## config.mk

```make
export PLATFORM = asap7
export DESIGN_NAME = seq_divider
export DESIGN_NICKNAME = d
export VERILOG_FILES = /design/src/rtl/seq_divider.sv
export SDC_FILE = /design/constraint.sdc
export NUM_CORES = 1
export LEC_CHECK = 0
export ABC_AREA = 1
export BUFFER_PORTS_ARGS = -buffer_cell BUFx2_ASAP7_75t_R
export CAP_MARGIN = 15
export CORE_MARGIN = 1
export CORE_UTILIZATION = 40
export CORNER = TC
export CTS_CLUSTER_DIAMETER = 40
export DETAILED_ROUTE_END_ITERATION = 12
export PLACE_DENSITY = 0.67
export SLEW_MARGIN = 15
export SYNTH_ARGS = -nofsm -noshare
export SYNTH_HDL_FRONTEND = slang
export SYNTH_SLANG_ARGS = --single-unit
```

## constraint.sdc

```tcl
# times in ps, capacitances in fF
create_clock -name clk -period 310 [get_ports clk]
set_input_delay 15.5 -clock clk [delete_from_list [all_inputs] [get_ports clk]]
set_output_delay 15.5 -clock clk [all_outputs]
set_load 2 [all_outputs]
```

## src/rtl/seq_divider.sv

```systemverilog
// Multi-cycle radix-2 restoring divider: one quotient bit per clock, start/done handshake.
// Define SEQ_DIVIDER_SIGNED_EN for two's-complement operands (truncating division).
module seq_divider #(
  parameter int WIDTH = 8
) (
  input  logic             clk,
  input  logic             rst_n,
  input  logic             start,
  input  logic [WIDTH-1:0] dividend,
  input  logic [WIDTH-1:0] divisor,
  output logic             busy,
  output logic             done,
  output logic [WIDTH-1:0] quotient,
  output logic [WIDTH-1:0] remainder,
  output logic             div_by_zero
);

  localparam int CW = $clog2(WIDTH + 1);

  typedef enum logic [1:0] {S_IDLE, S_CALC, S_DONE} state_t;

  state_t           state_q, state_d;
  logic [CW-1:0]    cnt_q, cnt_d;
  logic [WIDTH-1:0] rem_q, rem_d;
  logic [WIDTH-1:0] acc_q, acc_d;
  logic [WIDTH-1:0] dvs_q, dvs_d;
  logic [WIDTH-1:0] dvd_q, dvd_d;
  logic             zero_q, zero_d;
  logic             busy_q, busy_d;
  logic             done_q, done_d;
  logic [WIDTH-1:0] quotient_q, quotient_d;
  logic [WIDTH-1:0] remainder_q, remainder_d;
  logic             dbz_q, dbz_d;
`ifdef SEQ_DIVIDER_SIGNED_EN
  logic             q_neg_q, q_neg_d;
  logic             r_neg_q, r_neg_d;
`endif

  logic [WIDTH:0]   shifted;
  logic [WIDTH:0]   trial;

  // acc_q starts as the dividend magnitude and fills with quotient bits from the LSB.
  assign shifted = {rem_q, acc_q[WIDTH-1]};
  assign trial   = shifted - {1'b0, dvs_q};

  always_comb begin
    state_d     = state_q;
    cnt_d       = cnt_q;
    rem_d       = rem_q;
    acc_d       = acc_q;
    dvs_d       = dvs_q;
    dvd_d       = dvd_q;
    zero_d      = zero_q;
    busy_d      = busy_q;
    done_d      = 1'b0;
    quotient_d  = quotient_q;
    remainder_d = remainder_q;
    dbz_d       = dbz_q;
`ifdef SEQ_DIVIDER_SIGNED_EN
    q_neg_d     = q_neg_q;
    r_neg_d     = r_neg_q;
`endif
    case (state_q)
      S_IDLE: begin
        if (start) begin
          dvd_d  = dividend;
          rem_d  = '0;
          cnt_d  = CW'(WIDTH);
          zero_d = (divisor == '0);
          dbz_d  = 1'b0;
          busy_d = 1'b1;
`ifdef SEQ_DIVIDER_SIGNED_EN
          acc_d   = dividend[WIDTH-1] ? -dividend : dividend;
          dvs_d   = divisor[WIDTH-1] ? -divisor : divisor;
          q_neg_d = dividend[WIDTH-1] ^ divisor[WIDTH-1];
          r_neg_d = dividend[WIDTH-1];
`else
          acc_d   = dividend;
          dvs_d   = divisor;
`endif
          state_d = (divisor == '0) ? S_DONE : S_CALC;
        end
      end
      S_CALC: begin
        rem_d = trial[WIDTH] ? shifted[WIDTH-1:0] : trial[WIDTH-1:0];
        acc_d = {acc_q[WIDTH-2:0], ~trial[WIDTH]};
        cnt_d = cnt_q - CW'(1);
        if (cnt_q == CW'(1)) begin
          state_d = S_DONE;
        end
      end
      S_DONE: begin
        state_d = S_IDLE;
        busy_d  = 1'b0;
        done_d  = 1'b1;
        if (zero_q) begin
          quotient_d  = '1;
          remainder_d = dvd_q;
          dbz_d       = 1'b1;
        end else begin
`ifdef SEQ_DIVIDER_SIGNED_EN
          quotient_d  = q_neg_q ? -acc_q : acc_q;
          remainder_d = r_neg_q ? -rem_q : rem_q;
`else
          quotient_d  = acc_q;
          remainder_d = rem_q;
`endif
        end
      end
      default: state_d = S_IDLE;
    endcase
  end

  always_ff @(posedge clk) begin
    if (!rst_n) begin
      state_q     <= S_IDLE;
      cnt_q       <= '0;
      rem_q       <= '0;
      acc_q       <= '0;
      dvs_q       <= '0;
      dvd_q       <= '0;
      zero_q      <= 1'b0;
      busy_q      <= 1'b0;
      done_q      <= 1'b0;
      quotient_q  <= '0;
      remainder_q <= '0;
      dbz_q       <= 1'b0;
`ifdef SEQ_DIVIDER_SIGNED_EN
      q_neg_q     <= 1'b0;
      r_neg_q     <= 1'b0;
`endif
    end else begin
      state_q     <= state_d;
      cnt_q       <= cnt_d;
      rem_q       <= rem_d;
      acc_q       <= acc_d;
      dvs_q       <= dvs_d;
      dvd_q       <= dvd_d;
      zero_q      <= zero_d;
      busy_q      <= busy_d;
      done_q      <= done_d;
      quotient_q  <= quotient_d;
      remainder_q <= remainder_d;
      dbz_q       <= dbz_d;
`ifdef SEQ_DIVIDER_SIGNED_EN
      q_neg_q     <= q_neg_d;
      r_neg_q     <= r_neg_d;
`endif
    end
  end

  assign busy        = busy_q;
  assign done        = done_q;
  assign quotient    = quotient_q;
  assign remainder   = remainder_q;
  assign div_by_zero = dbz_q;

endmodule

```

# ---- Yosys cells after proc, flatten, opt, wreduce, memory -nomap -nowiden
# Cells that the tools add are included.
# W data, S select, Z words.
dict set report classes {
  n_bitwise 1
  add_sub_neg 2
  n_mux 19
  n_reduce_logical 9
  eq_ne 6
}
# operator count
set op_table {}
lappend op_table {{$mux W8} 5}
lappend op_table {{$pmux W8 S2} 2}
lappend op_table {{$sub A9 B8 Y9} 1}
lappend op_table {{$logic_not A8 Y1} 1}
lappend op_table {{$pmux W4 S2} 1}
lappend op_table {{$reduce_and A2 Y1} 4}
lappend op_table {{$mux W2} 3}
lappend op_table {{$ne A2 B2 Y1 const B} 3}
lappend op_table {{$eq A4 B1 Y1 const B} 1}
lappend op_table {{$mux W1} 4}
lappend op_table {{$mux W4} 1}
lappend op_table {{$pmux W1 S2} 2}
lappend op_table {{$pmux W2 S2} 1}
lappend op_table {{$reduce_bool A2 Y1} 2}
lappend op_table {{$sub A4 B1 Y4 const B} 1}
lappend op_table {{$reduce_and A3 Y1} 1}
lappend op_table {{$eq A2 B1 Y1 const B} 1}
lappend op_table {{$eq A2 B2 Y1 const B} 1}
lappend op_table {{$logic_not A2 Y1} 1}
lappend op_table {{$not A1 Y1} 1}
dict set report totals {
  word_cells 49
  input_bits 19
  output_inout_bits 19
  register_bits 58
}

# ---- Depth between registers and ports, before layout
# Gate-level depths: netlist (run 1).
dict set report depth {
  ltp_word 4
  mapped_depth 12
  mapped_depth_nobuf 12
}

# ---- Worst setup path before layout (run 1)
# Ideal clock, no wire load.
dict set report synth_path {
  path_kind {register -> register}
  from {reg acc_q[7]}
  to {reg rem_q[0]}
  synth_period_minus_slack_ps 322.0
  t_arrival_ps 300.5
  path_slack_ps -12.0
  stages_incl_launch_ff 12
  path_buffers 0
  path_cell_list {DFFHQNx1 -> NAND2x1 -> INVx1 -> FAx1 -> INVx1 -> NOR2x1 -> OAI21x1 -> OAI21x1 -> XOR2x2 -> NAND2x1 -> NAND2x1 -> AOI21x1}
}
dict set report synth_between {
  elab_chain_cells 3
}
# item line
set synth_rtl {}
lappend synth_rtl {{from (decl)} 25} ;# logic [WIDTH-1:0] acc_q, acc_d;
lappend synth_rtl {{from (signal assigned)} 119} ;# acc_q <= '0;
lappend synth_rtl {{from (signal assigned)} 136} ;# acc_q <= acc_d;
lappend synth_rtl {{$sub A9 B8 Y9} 44} ;# assign trial = shifted - {1'b0, dvs_q};
lappend synth_rtl {{$mux W8 *} 85} ;# rem_d = trial[WIDTH] ? shifted[WIDTH-1:0] : trial[WIDTH-1:0];
lappend synth_rtl {{$pmux W8 S2 *} 63} ;# case (state_q)
lappend synth_rtl {{to (signal assigned)} 135} ;# rem_q <= rem_d;
lappend synth_rtl {{to (decl)} 24} ;# logic [WIDTH-1:0] rem_q, rem_d;
# Mark *: on every way between the ends. The rest lies on a longest branch, timed or not.
# A chain may end at the register's enable or synchronous reset.

# ---- Final worst setup path (run 1)
dict set report layout_path {
  from {reg dvs_q[0]}
  to {reg rem_q[2]}
}
dict set report layout_between {
  elab_chain_cells 3
}
# item line
set layout_rtl {}
lappend layout_rtl {{from (decl)} 26} ;# logic [WIDTH-1:0] dvs_q, dvs_d;
lappend layout_rtl {{from (signal assigned)} 137} ;# dvs_q <= dvs_d;
lappend layout_rtl {{$sub A9 B8 Y9} 44}
lappend layout_rtl {{$mux W8} 85}
lappend layout_rtl {{$pmux W8 S2} 63}
# No other way between the ends.

==> results of run 1 <==
[cell families after synthesis]
group | after synthesis
AO/OA/AOI/OAI | 115
XOR/XNOR | 15
adder cells (fa/ha/maj) | 1
buffers and inverters | 69
flip-flops | 58
AND/OR/NAND/NOR | 106
[placed cells by master (no fill, tap or decap)]
master,instances
AND2x2_ASAP7_75t_R,2
AND3x1_ASAP7_75t_R,10
AO21x1_ASAP7_75t_R,29
AO22x1_ASAP7_75t_R,17
AO32x1_ASAP7_75t_R,1
AOI211x1_ASAP7_75t_R,1
AOI21x1_ASAP7_75t_R,31
BUFx10_ASAP7_75t_R,4
BUFx2_ASAP7_75t_R,78
BUFx24_ASAP7_75t_R,1
BUFx3_ASAP7_75t_R,20
BUFx6f_ASAP7_75t_R,1
DFFHQNx1_ASAP7_75t_R,58
FAx1_ASAP7_75t_R,1
INVx1_ASAP7_75t_R,45
INVx2_ASAP7_75t_R,6
INVx3_ASAP7_75t_R,1
NAND2x1_ASAP7_75t_R,60
NAND3x1_ASAP7_75t_R,1
NOR2x1_ASAP7_75t_R,30
NOR2x2_ASAP7_75t_R,3
OA211x2_ASAP7_75t_R,17
OA21x2_ASAP7_75t_R,12
OAI21x1_ASAP7_75t_R,7
XNOR2x2_ASAP7_75t_R,4
XOR2x1_ASAP7_75t_R,1
XOR2x2_ASAP7_75t_R,10
[power groups by stage]
stage | Sequential [mW] | Clock (mW) | Combinational, mW
2_1_floorplan | 0.276 | 0 | 0.200
3_3_place_gp | 0.278 | 0 | 0.228
3_5_place_dp | 0.278 | 0 | 0.230
4_1_cts | 0.268 | 0.204 | 0.240
5_1_grt | 0.269 | 0.211 | 0.257
6_report | 0.268 | 0.201 | 0.246
[flip-flops by register name, indices dropped and copies added (netlist names)]
signal	count
done	1
busy	1
state_q	2
cnt_q	4
quotient	8
dvd_q	8
div_by_zero	1
acc_q	8
remainder	8
dvs_q	8
zero_q	1
rem_q	8
[final timing paths]
| path | depth (start not counted) | slack, ps | from | to |
|---|---|---|---|---|
| worst max-delay path | 12 | -4 | dvs_q[0] | rem_q[2] |
| worst min-delay path | 5 | 3 | divisor[7] | dvs_q[7] |
| worst max register to register | 12 | -4 | dvs_q[0] | rem_q[2] |
| worst min register to register | 2 | 62 | quotient[7] | quotient[7] |
[critical path, stage by stage (launching register included)]
cell,delay [ps]
DFFHQNx1_ASAP7_75t_R,62
INVx2_ASAP7_75t_R,12
NAND2x1_ASAP7_75t_R,15
INVx1_ASAP7_75t_R,16
FAx1_ASAP7_75t_R,28
INVx1_ASAP7_75t_R,16
NOR2x1_ASAP7_75t_R,15
OAI21x1_ASAP7_75t_R,14
OAI21x1_ASAP7_75t_R,24
XOR2x2_ASAP7_75t_R,47
NAND2x1_ASAP7_75t_R,24
NAND2x1_ASAP7_75t_R,13
AOI21x1_ASAP7_75t_R,13
[routing by layer]
metal  GRT usage  up-vias
M7             0        -
M5        0.0183        0
M6             0        0
M4        0.0218       27
M1             -     1349
M3         0.131      113
M2         0.159     1722
[final cells by class]
type	instances	area, µm²	area share
Clock buffer	15	1.98	0.0359
Tap cell	78	2.27	0.0412
Multi-Input combinational cell	237	24.8	0.450
Sequential cell	58	16.9	0.306
Clock inverter	1	0.0729	0.00132
Timing Repair Buffer	89	6.85	0.124
Inverter	51	2.32	0.0420
[timing repair]
| action | 4_1_cts | 5_1_grt |
|---|---|---|
| gates cloned | 0 | 0 |
| setup buffers | 2 | 4 |
| endpoints found under the hold margin | 22 | 1 |
| hold buffers | 30 | 1 |
| setup endpoints to repair | 8 | 9 |
| pin swaps | 1 | 10 |
| gates resized for setup | 0 | 1 |
[synth_stat cells]
cell type	count
XOR2x2_ASAP7_75t_R	10
OA21x2_ASAP7_75t_R	12
NAND2x1_ASAP7_75t_R	60
AO32x1_ASAP7_75t_R	1
OAI21x1_ASAP7_75t_R	7
NOR2x2_ASAP7_75t_R	3
XOR2x1_ASAP7_75t_R	1
AND2x2_ASAP7_75t_R	2
AO22x1_ASAP7_75t_R	17
AND3x1_ASAP7_75t_R	10
FAx1_ASAP7_75t_R	1
OA211x2_ASAP7_75t_R	17
AO21x1_ASAP7_75t_R	29
AOI211x1_ASAP7_75t_R	1
BUFx6f_ASAP7_75t_R	1
XNOR2x2_ASAP7_75t_R	4
INVx2_ASAP7_75t_R	5
DFFHQNx1_ASAP7_75t_R	58
NOR2x1_ASAP7_75t_R	30
BUFx3_ASAP7_75t_R	2
AOI21x1_ASAP7_75t_R	31
NAND3x1_ASAP7_75t_R	1
BUFx2_ASAP7_75t_R	15
INVx1_ASAP7_75t_R	46
==> impl_summary.md, run 1 <==
CTS
The H-tree was split into 3 levels. TritonCTS created 9 clock buffers. The worst-skew pair later-pin latency is 63 ps. The TritonCTS clock tree is done. After clock tree synthesis, the clock-pin slew on the worst setup and hold paths is 29 ps. The root buffer cell is BUFx2_ASAP7_75t_R. In this run the deepest clock path goes through 2 buffers. Counting every sink on the clock net gives 58.

Layout
Measured on the finished design, the core utilization comes to 0.496. The share of layout cells above drive strength 1 is 0.353. The number of antenna diodes is 0. The final layout contains 466 nets. Compared with the post-synthesis result, the final layout area differs by 21.5%. After filler insertion, the fill cell instance count of the layout stands at 564. The non-filler instance count after layout is 529. Once layout is done, the placed cells without fillers occupy 55.3 µm².

Die
The starting density of the core is 0.408. The die is 12.7 µm tall. The floorplan step defined a die boundary enclosing 160 µm². The core region is 111 µm².

Pin placement for this block handled 38 I/O pins. The horizontal die dimension is 12.7 µm. After floorplanning, the core was divided into 39 placement rows.

STA
The number of setup violations in the final report is 2. Across all hold checks on the routed design, the worst slack comes to 3.46 ps. The final sum of negative setup slack is -4.06 ps. Across the routed clock network, the largest skew measured is 5.97 ps. The final critical delay including setup and external delays is 314 ps. In the finished design, the share of the clock period the worst path needs comes to 1.01.

The final count of hold timing violations came to 0. Timing would allow up to 3.19 GHz. For the pin with the worst max-slew slack, the measured transition is 110 ps. The worst setup margin is -3.92 ps. The max-slew violation count is 0. Headroom to the max-slew limit came out at 0.658.

Setup repair after global routing could not meet its margin everywhere.

Power
Of the total power, registers draw 0.374. The design draws 0.715 mW. Of the total power, the clock network draws 0.281. The highest ir drop seen on vdd is 4.74 mV.

The internal power of the cells totals 0.480 mW. For this design the total switching power over the nets is 0.235 mW. The static leakage is 47.1 nW. The net switching fraction of the power is 0.329. Of the total power, combinational logic draws 0.345. Dividing total power by cell area gives a power density of 12900 nW/µm².

Drt
The remaining number of nets flagged by the antenna check after routing is 0. The residual DRC count is 0. The post-detailed-route wirelength per cell is 1.61 µm. The first-pass detailed-route iteration total is 4.

The routed design uses 41 µm of M4 wire. The detailed-route via count is 3211. The violation count after the first detailed-routing iteration is 63. After detailed routing, the M3 layer carries 418 µm of wire. The aggregate routed wire length is 854 µm. For this block, wires on M2 add up to 375 µm. The ratio of routed vias to standard cells is 6.07. The highest metal layer with signal wires is M5.

Job
The max capacitance violation total is 0.

Place
The post-detailed-placement cell area is 50.4 µm². Detailed placement ended at an HPWL of 640 µm. Prior to clock tree synthesis, the placed netlist has a worst setup slack of 0.0649 ps.

Routability-driven placement finished with a final weighted congestion of 0.537. The count of buffers added on input and output ports is 37. The number of placed instances, taps included is 476.

Yosys
The gate count after technology mapping is 364. The unique cell type count in the Yosys netlist is 24. After synthesis, the largest family of logic cells by area is compound AO/OA/AOI/OAI gates.

Synthesis inferred 58 register bits. The summed instance area of the synthesized netlist is 45.5 µm². Ranked by total cell area, the synthesized netlist is headed by DFFHQNx1_ASAP7_75t_R (37%), NAND2x1_ASAP7_75t_R (12%), AOI21x1_ASAP7_75t_R (8.0%), NOR2x1_ASAP7_75t_R (5.8%), AO21x1_ASAP7_75t_R (5.6%). The part of the Yosys area used for sequential elements is 0.372. A synthesized cell averages 0.125 µm². Of the total synthesized cell area, the portion taken by full adders, half adders and majority gates is 0.00449. The number of nets in the synthesized netlist is 384. The area share of the leading cell type in the synthesized netlist is 0.372. The post-synthesis simple-gate area fraction is 0.209.

The largest total area in the synthesized netlist belongs to DFFHQNx1_ASAP7_75t_R. The fraction of the mapped netlist area in compound gates is 0.279. The number of warning messages in the yosys log is 1. Of the total synthesized cell area, the portion taken by XOR and XNOR cells is 0.0532.

Global route
In the global route stage, overall resource usage came out at 0.0674. The via count of the first global-routing pass is 3146. The first global-routing pass estimated 1410 µm of wire. Summed over all layers, the global routing overflow is 0. Entering global routing, the biggest net connects 30 pins.

Setup path
The worst setup path is of the register to register kind. The required arrival time at the worst endpoint is 358 ps. The kind of launch point of the worst setup path is a register. The data arrival time of the critical path is 362 ps. Of all nets on the critical path, the largest fanout is 8. The worst setup path is captured at a register.

Status
The checks that failed: setup timing. The flow ran to the end, but the final reports show violations.

Hold path
The tightest min-delay check is of the primary input to register type.
Power figures use the tool's default switching activity.
==> inputs of run 2 (changes only) <==
--- a/config.mk
+++ b/config.mk
@@ -14,5 +14,5 @@
 export CTS_CLUSTER_DIAMETER = 40
 export DETAILED_ROUTE_END_ITERATION = 12
-export PLACE_DENSITY = 0.67
+export PLACE_DENSITY = 0.69
 export SLEW_MARGIN = 15
 export SYNTH_ARGS = -nofsm -noshare
==> constraint.sdc (replaced) <==
# times in ps, capacitances in fF
create_clock -name clk -period 310 [get_ports clk]
set_input_delay 31 -clock clk [delete_from_list [all_inputs] [get_ports clk]]
set_output_delay 31 -clock clk [all_outputs]
set_load 2 [all_outputs]
==> run 2 against run 1 <==
The flow now finishes without violations. Combinational power decreased by 3%. Cell count shrank 3.4%. Fmax grew 1.7%. First-iteration DRC count fell by 4.8%. Sequential power about the same. Non-clock buffer count fell by 18. Largest cell class unchanged.
==> impl_summary.md, run 2 (synthesis results as in run 1) <==
Setup path
Traced cell by cell, the critical path runs through INVx1, NAND2x1, INVx1, FAx1, INVx1, NOR2x1, OAI21x1, OAI21x1, XOR2x2, NOR2x1, OAI21x1, AOI21x1. The endpoint type of the worst setup path is a register. The data arrival time of the critical path is 357 ps (-5 ps). The required arrival time at the worst endpoint is 359 ps (about the same).

The reg-to-reg setup timing slack is 1 ps (+5 ps). The critical path is of the register to register type. The worst setup path is launched from a register.

The number of buffer and inverter instances along the worst setup path is 3 (unchanged). The cell with the biggest individual delay on the critical path is DFFHQNx1_ASAP7_75t_R. The worst flop-to-flop path endpoint is rem_q[4]. The cell type group with the largest total delay on the critical path is compound AO/OA/AOI/OAI gates. The number of cells on the worst reg-to-reg path is 12 (unchanged). The highest fanout seen on the critical path is 8 (unchanged). The launch point of the critical path is dvs_q[0]. The maximum single-stage delay on the critical path is 59 ps (-3 ps). The worst register-to-register path begins at dvs_q[0].

Drt
The post-detailed-route wirelength per cell is 1.64 µm (+1.6%). The aggregate routed wire length was 838 µm (-1.9%). The remaining number of nets flagged by the antenna check after routing is 0 (unchanged). The ratio of routed vias to standard cells is 6.17 (+1.6%).

The detailed-route via count is 3151 (-1.9%). The first-pass detailed-route iteration total is 3 (-1). The violation count after the first detailed-routing iteration is 60 (-4.8%). The residual DRC count is 0 (unchanged).

Global route
The maximum number of pins on one net before global-route repair is 26 (-13%). The global-route wire length before repair was 1370 µm (-3.1%). The via count of the first global-routing pass is 2993 (-4.9%). The total routing usage reported by global routing was 0.0657 (-0.00161). The remaining global-route overflow is 0 (unchanged).

CTS
The level count of the clock H-tree was 3 (unchanged). The post-cts sizing count is 0 (unchanged). The number of buffers added by the clock tree synthesis step is 9 (unchanged).

The TritonCTS clock tree is done. The worst-skew pair later-pin latency is 63 ps (about the same). The clock transition at the registers of the reported paths is 31 ps (+2 ps). The number of clock sinks seen by CTS is 58 (unchanged). The root buffer cell chosen for the clock tree is BUFx2_ASAP7_75t_R.

The number of buffers on the longest clock path is 2 (unchanged).

STA
The final count of hold timing violations is 0 (unchanged). The worst setup skew after layout came to 5.89 ps (-0.0786 ps). The share of the clock period used by the worst path after layout came to 0.995 (-0.0174).

Setup repair after global routing could not meet its margin everywhere. The transition time at the pin with the least slew margin is 104 ps (-5.44 ps). The max-slew violation count is 0 (unchanged).

The final critical delay including setup and external delays was 309 ps (-5.39 ps). The achievable frequency is 3.24 GHz (+1.7%). The smallest hold slack is 0.738 ps (-2.73 ps). The max-slew headroom at the worst pin is 0.675 (+0.0170). The number of setup violations in the final report is 0 (-2). The worst setup margin came to 1.47 ps (+5.39 ps).

Layout
The number of antenna diodes came to 0 (unchanged). The utilization after layout was 0.481 (-0.0147). The net total in the final layout is 448 (-3.9%).

The share of layout cells above drive strength 1 was 0.323 (-0.0292). The filler cell count in the final layout came to 587 (+4.1%). The area growth from synthesis to layout is 17.9%. In the layout the commonest cells are BUFx2_ASAP7_75t_R (62), NAND2x1_ASAP7_75t_R (60), DFFHQNx1_ASAP7_75t_R (58), INVx1_ASAP7_75t_R (46), AOI21x1_ASAP7_75t_R (31). The most common cell after layout, fill and taps aside is BUFx2_ASAP7_75t_R.

Power
The static leakage came to 45.1 nW (-4.2%). The highest ir drop seen on vdd is 4.57 mV (-3.4%). The post-layout total power is 0.691 mW (-3.4%).

The power per unit of standard cell area is 12900 nW/µm² (-0.50%).

Hold path
The launch point of the worst hold path is divisor[3]. For hold timing, the worst endpoint is dvs_q[3]. The min-delay analysis places its worst path in the category primary input to register. The worst hold path cell count is 4 (-1).

Die
The die height was 12.7 µm (unchanged). The number of standard-cell rows in the floorplan is 39 (unchanged). The I/O pin total is 38 (unchanged).

The horizontal die dimension is 12.7 µm (unchanged). The starting density of the core was 0.408 (unchanged). The die area is 160 µm² (unchanged). The core footprint is 111 µm² (unchanged).

Status
The flow ran to the end, and the final reports show no timing, DRC or antenna violations.

Place
The quantity of I/O buffers inserted on ports is 37 (unchanged). The pre-CTS setup slack is 2.41 ps (+2.34 ps). The HPWL after detailed placement is 644 µm (+0.66%).

The routability congestion estimate from global placement is 0.549 (+2.3%).

Job
The max capacitance violation total was 0 (unchanged).
-- run 2: area by class of cell --
cell class              count  area, µm²  share of cell area
multi-input cells         237       24.8               0.463
well taps                  78       2.27              0.0424
clock inverters             2      0.146             0.00272
repair buffers             71       5.45               0.102
clock buffers              14       1.69              0.0315
flip-flops and latches     58       16.9               0.315
inverters                  51       2.30              0.0430
-- run 2: worst max path at each step --
| stage | cells after the start | slack (ps) | to |
|---|---|---|---|
| 2_1_floorplan | 11 | -8 | rem_q[0] |
| 3_3_place_gp | 12 | 6 | rem_q[2] |
| 3_5_place_dp | 12 | 2 | rem_q[2] |
| 4_1_cts | 12 | 0.8 | rem_q[2] |
| 5_1_grt | 12 | -13 | rem_q[2] |
| 6_report | 12 | 1 | rem_q[4] |
-- run 2: per-layer routing --
layer  GRT usage  up-vias  wire [µm]
M7             0        -          0
M6             0        0          0
M5        0.0183        0         18
M4        0.0216       27         52
M3         0.126      115        402
M2         0.156     1695        364
M1             -     1314          -
-- run 2: timing repair --
action	4_1_cts	5_1_grt
hold endpoints to repair	15	0
setup endpoints to repair	0	9
setup buffers	0	3
hold buffers	15	0
-- run 2: metrics by stage --
step                      TNS, ps  cells  area (µm²)
after floorplan             -59.9    364        45.5
after global placement          0    477        50.4
after detailed placement        0    477        50.4
after CTS                       0    508        53.4
after global routing        -99.5    511        53.6
final                           0    511        53.6
-- run 2: tightest hold or removal path, stage by stage --
cell and delay (ps):
BUFx2_ASAP7_75t_R 15, INVx1_ASAP7_75t_R 8, AO21x1_ASAP7_75t_R 19, AOI21x1_ASAP7_75t_R 8
-- run 2: power breakdown --
group | switching [mW] | leakage, nW | total (mW) | internal, mW
combinational | 0.130 | 29.9 | 0.238 | 0.108
clock | 0.0858 | 2.30 | 0.185 | 0.0992
sequential | 0.0201 | 12.9 | 0.268 | 0.248
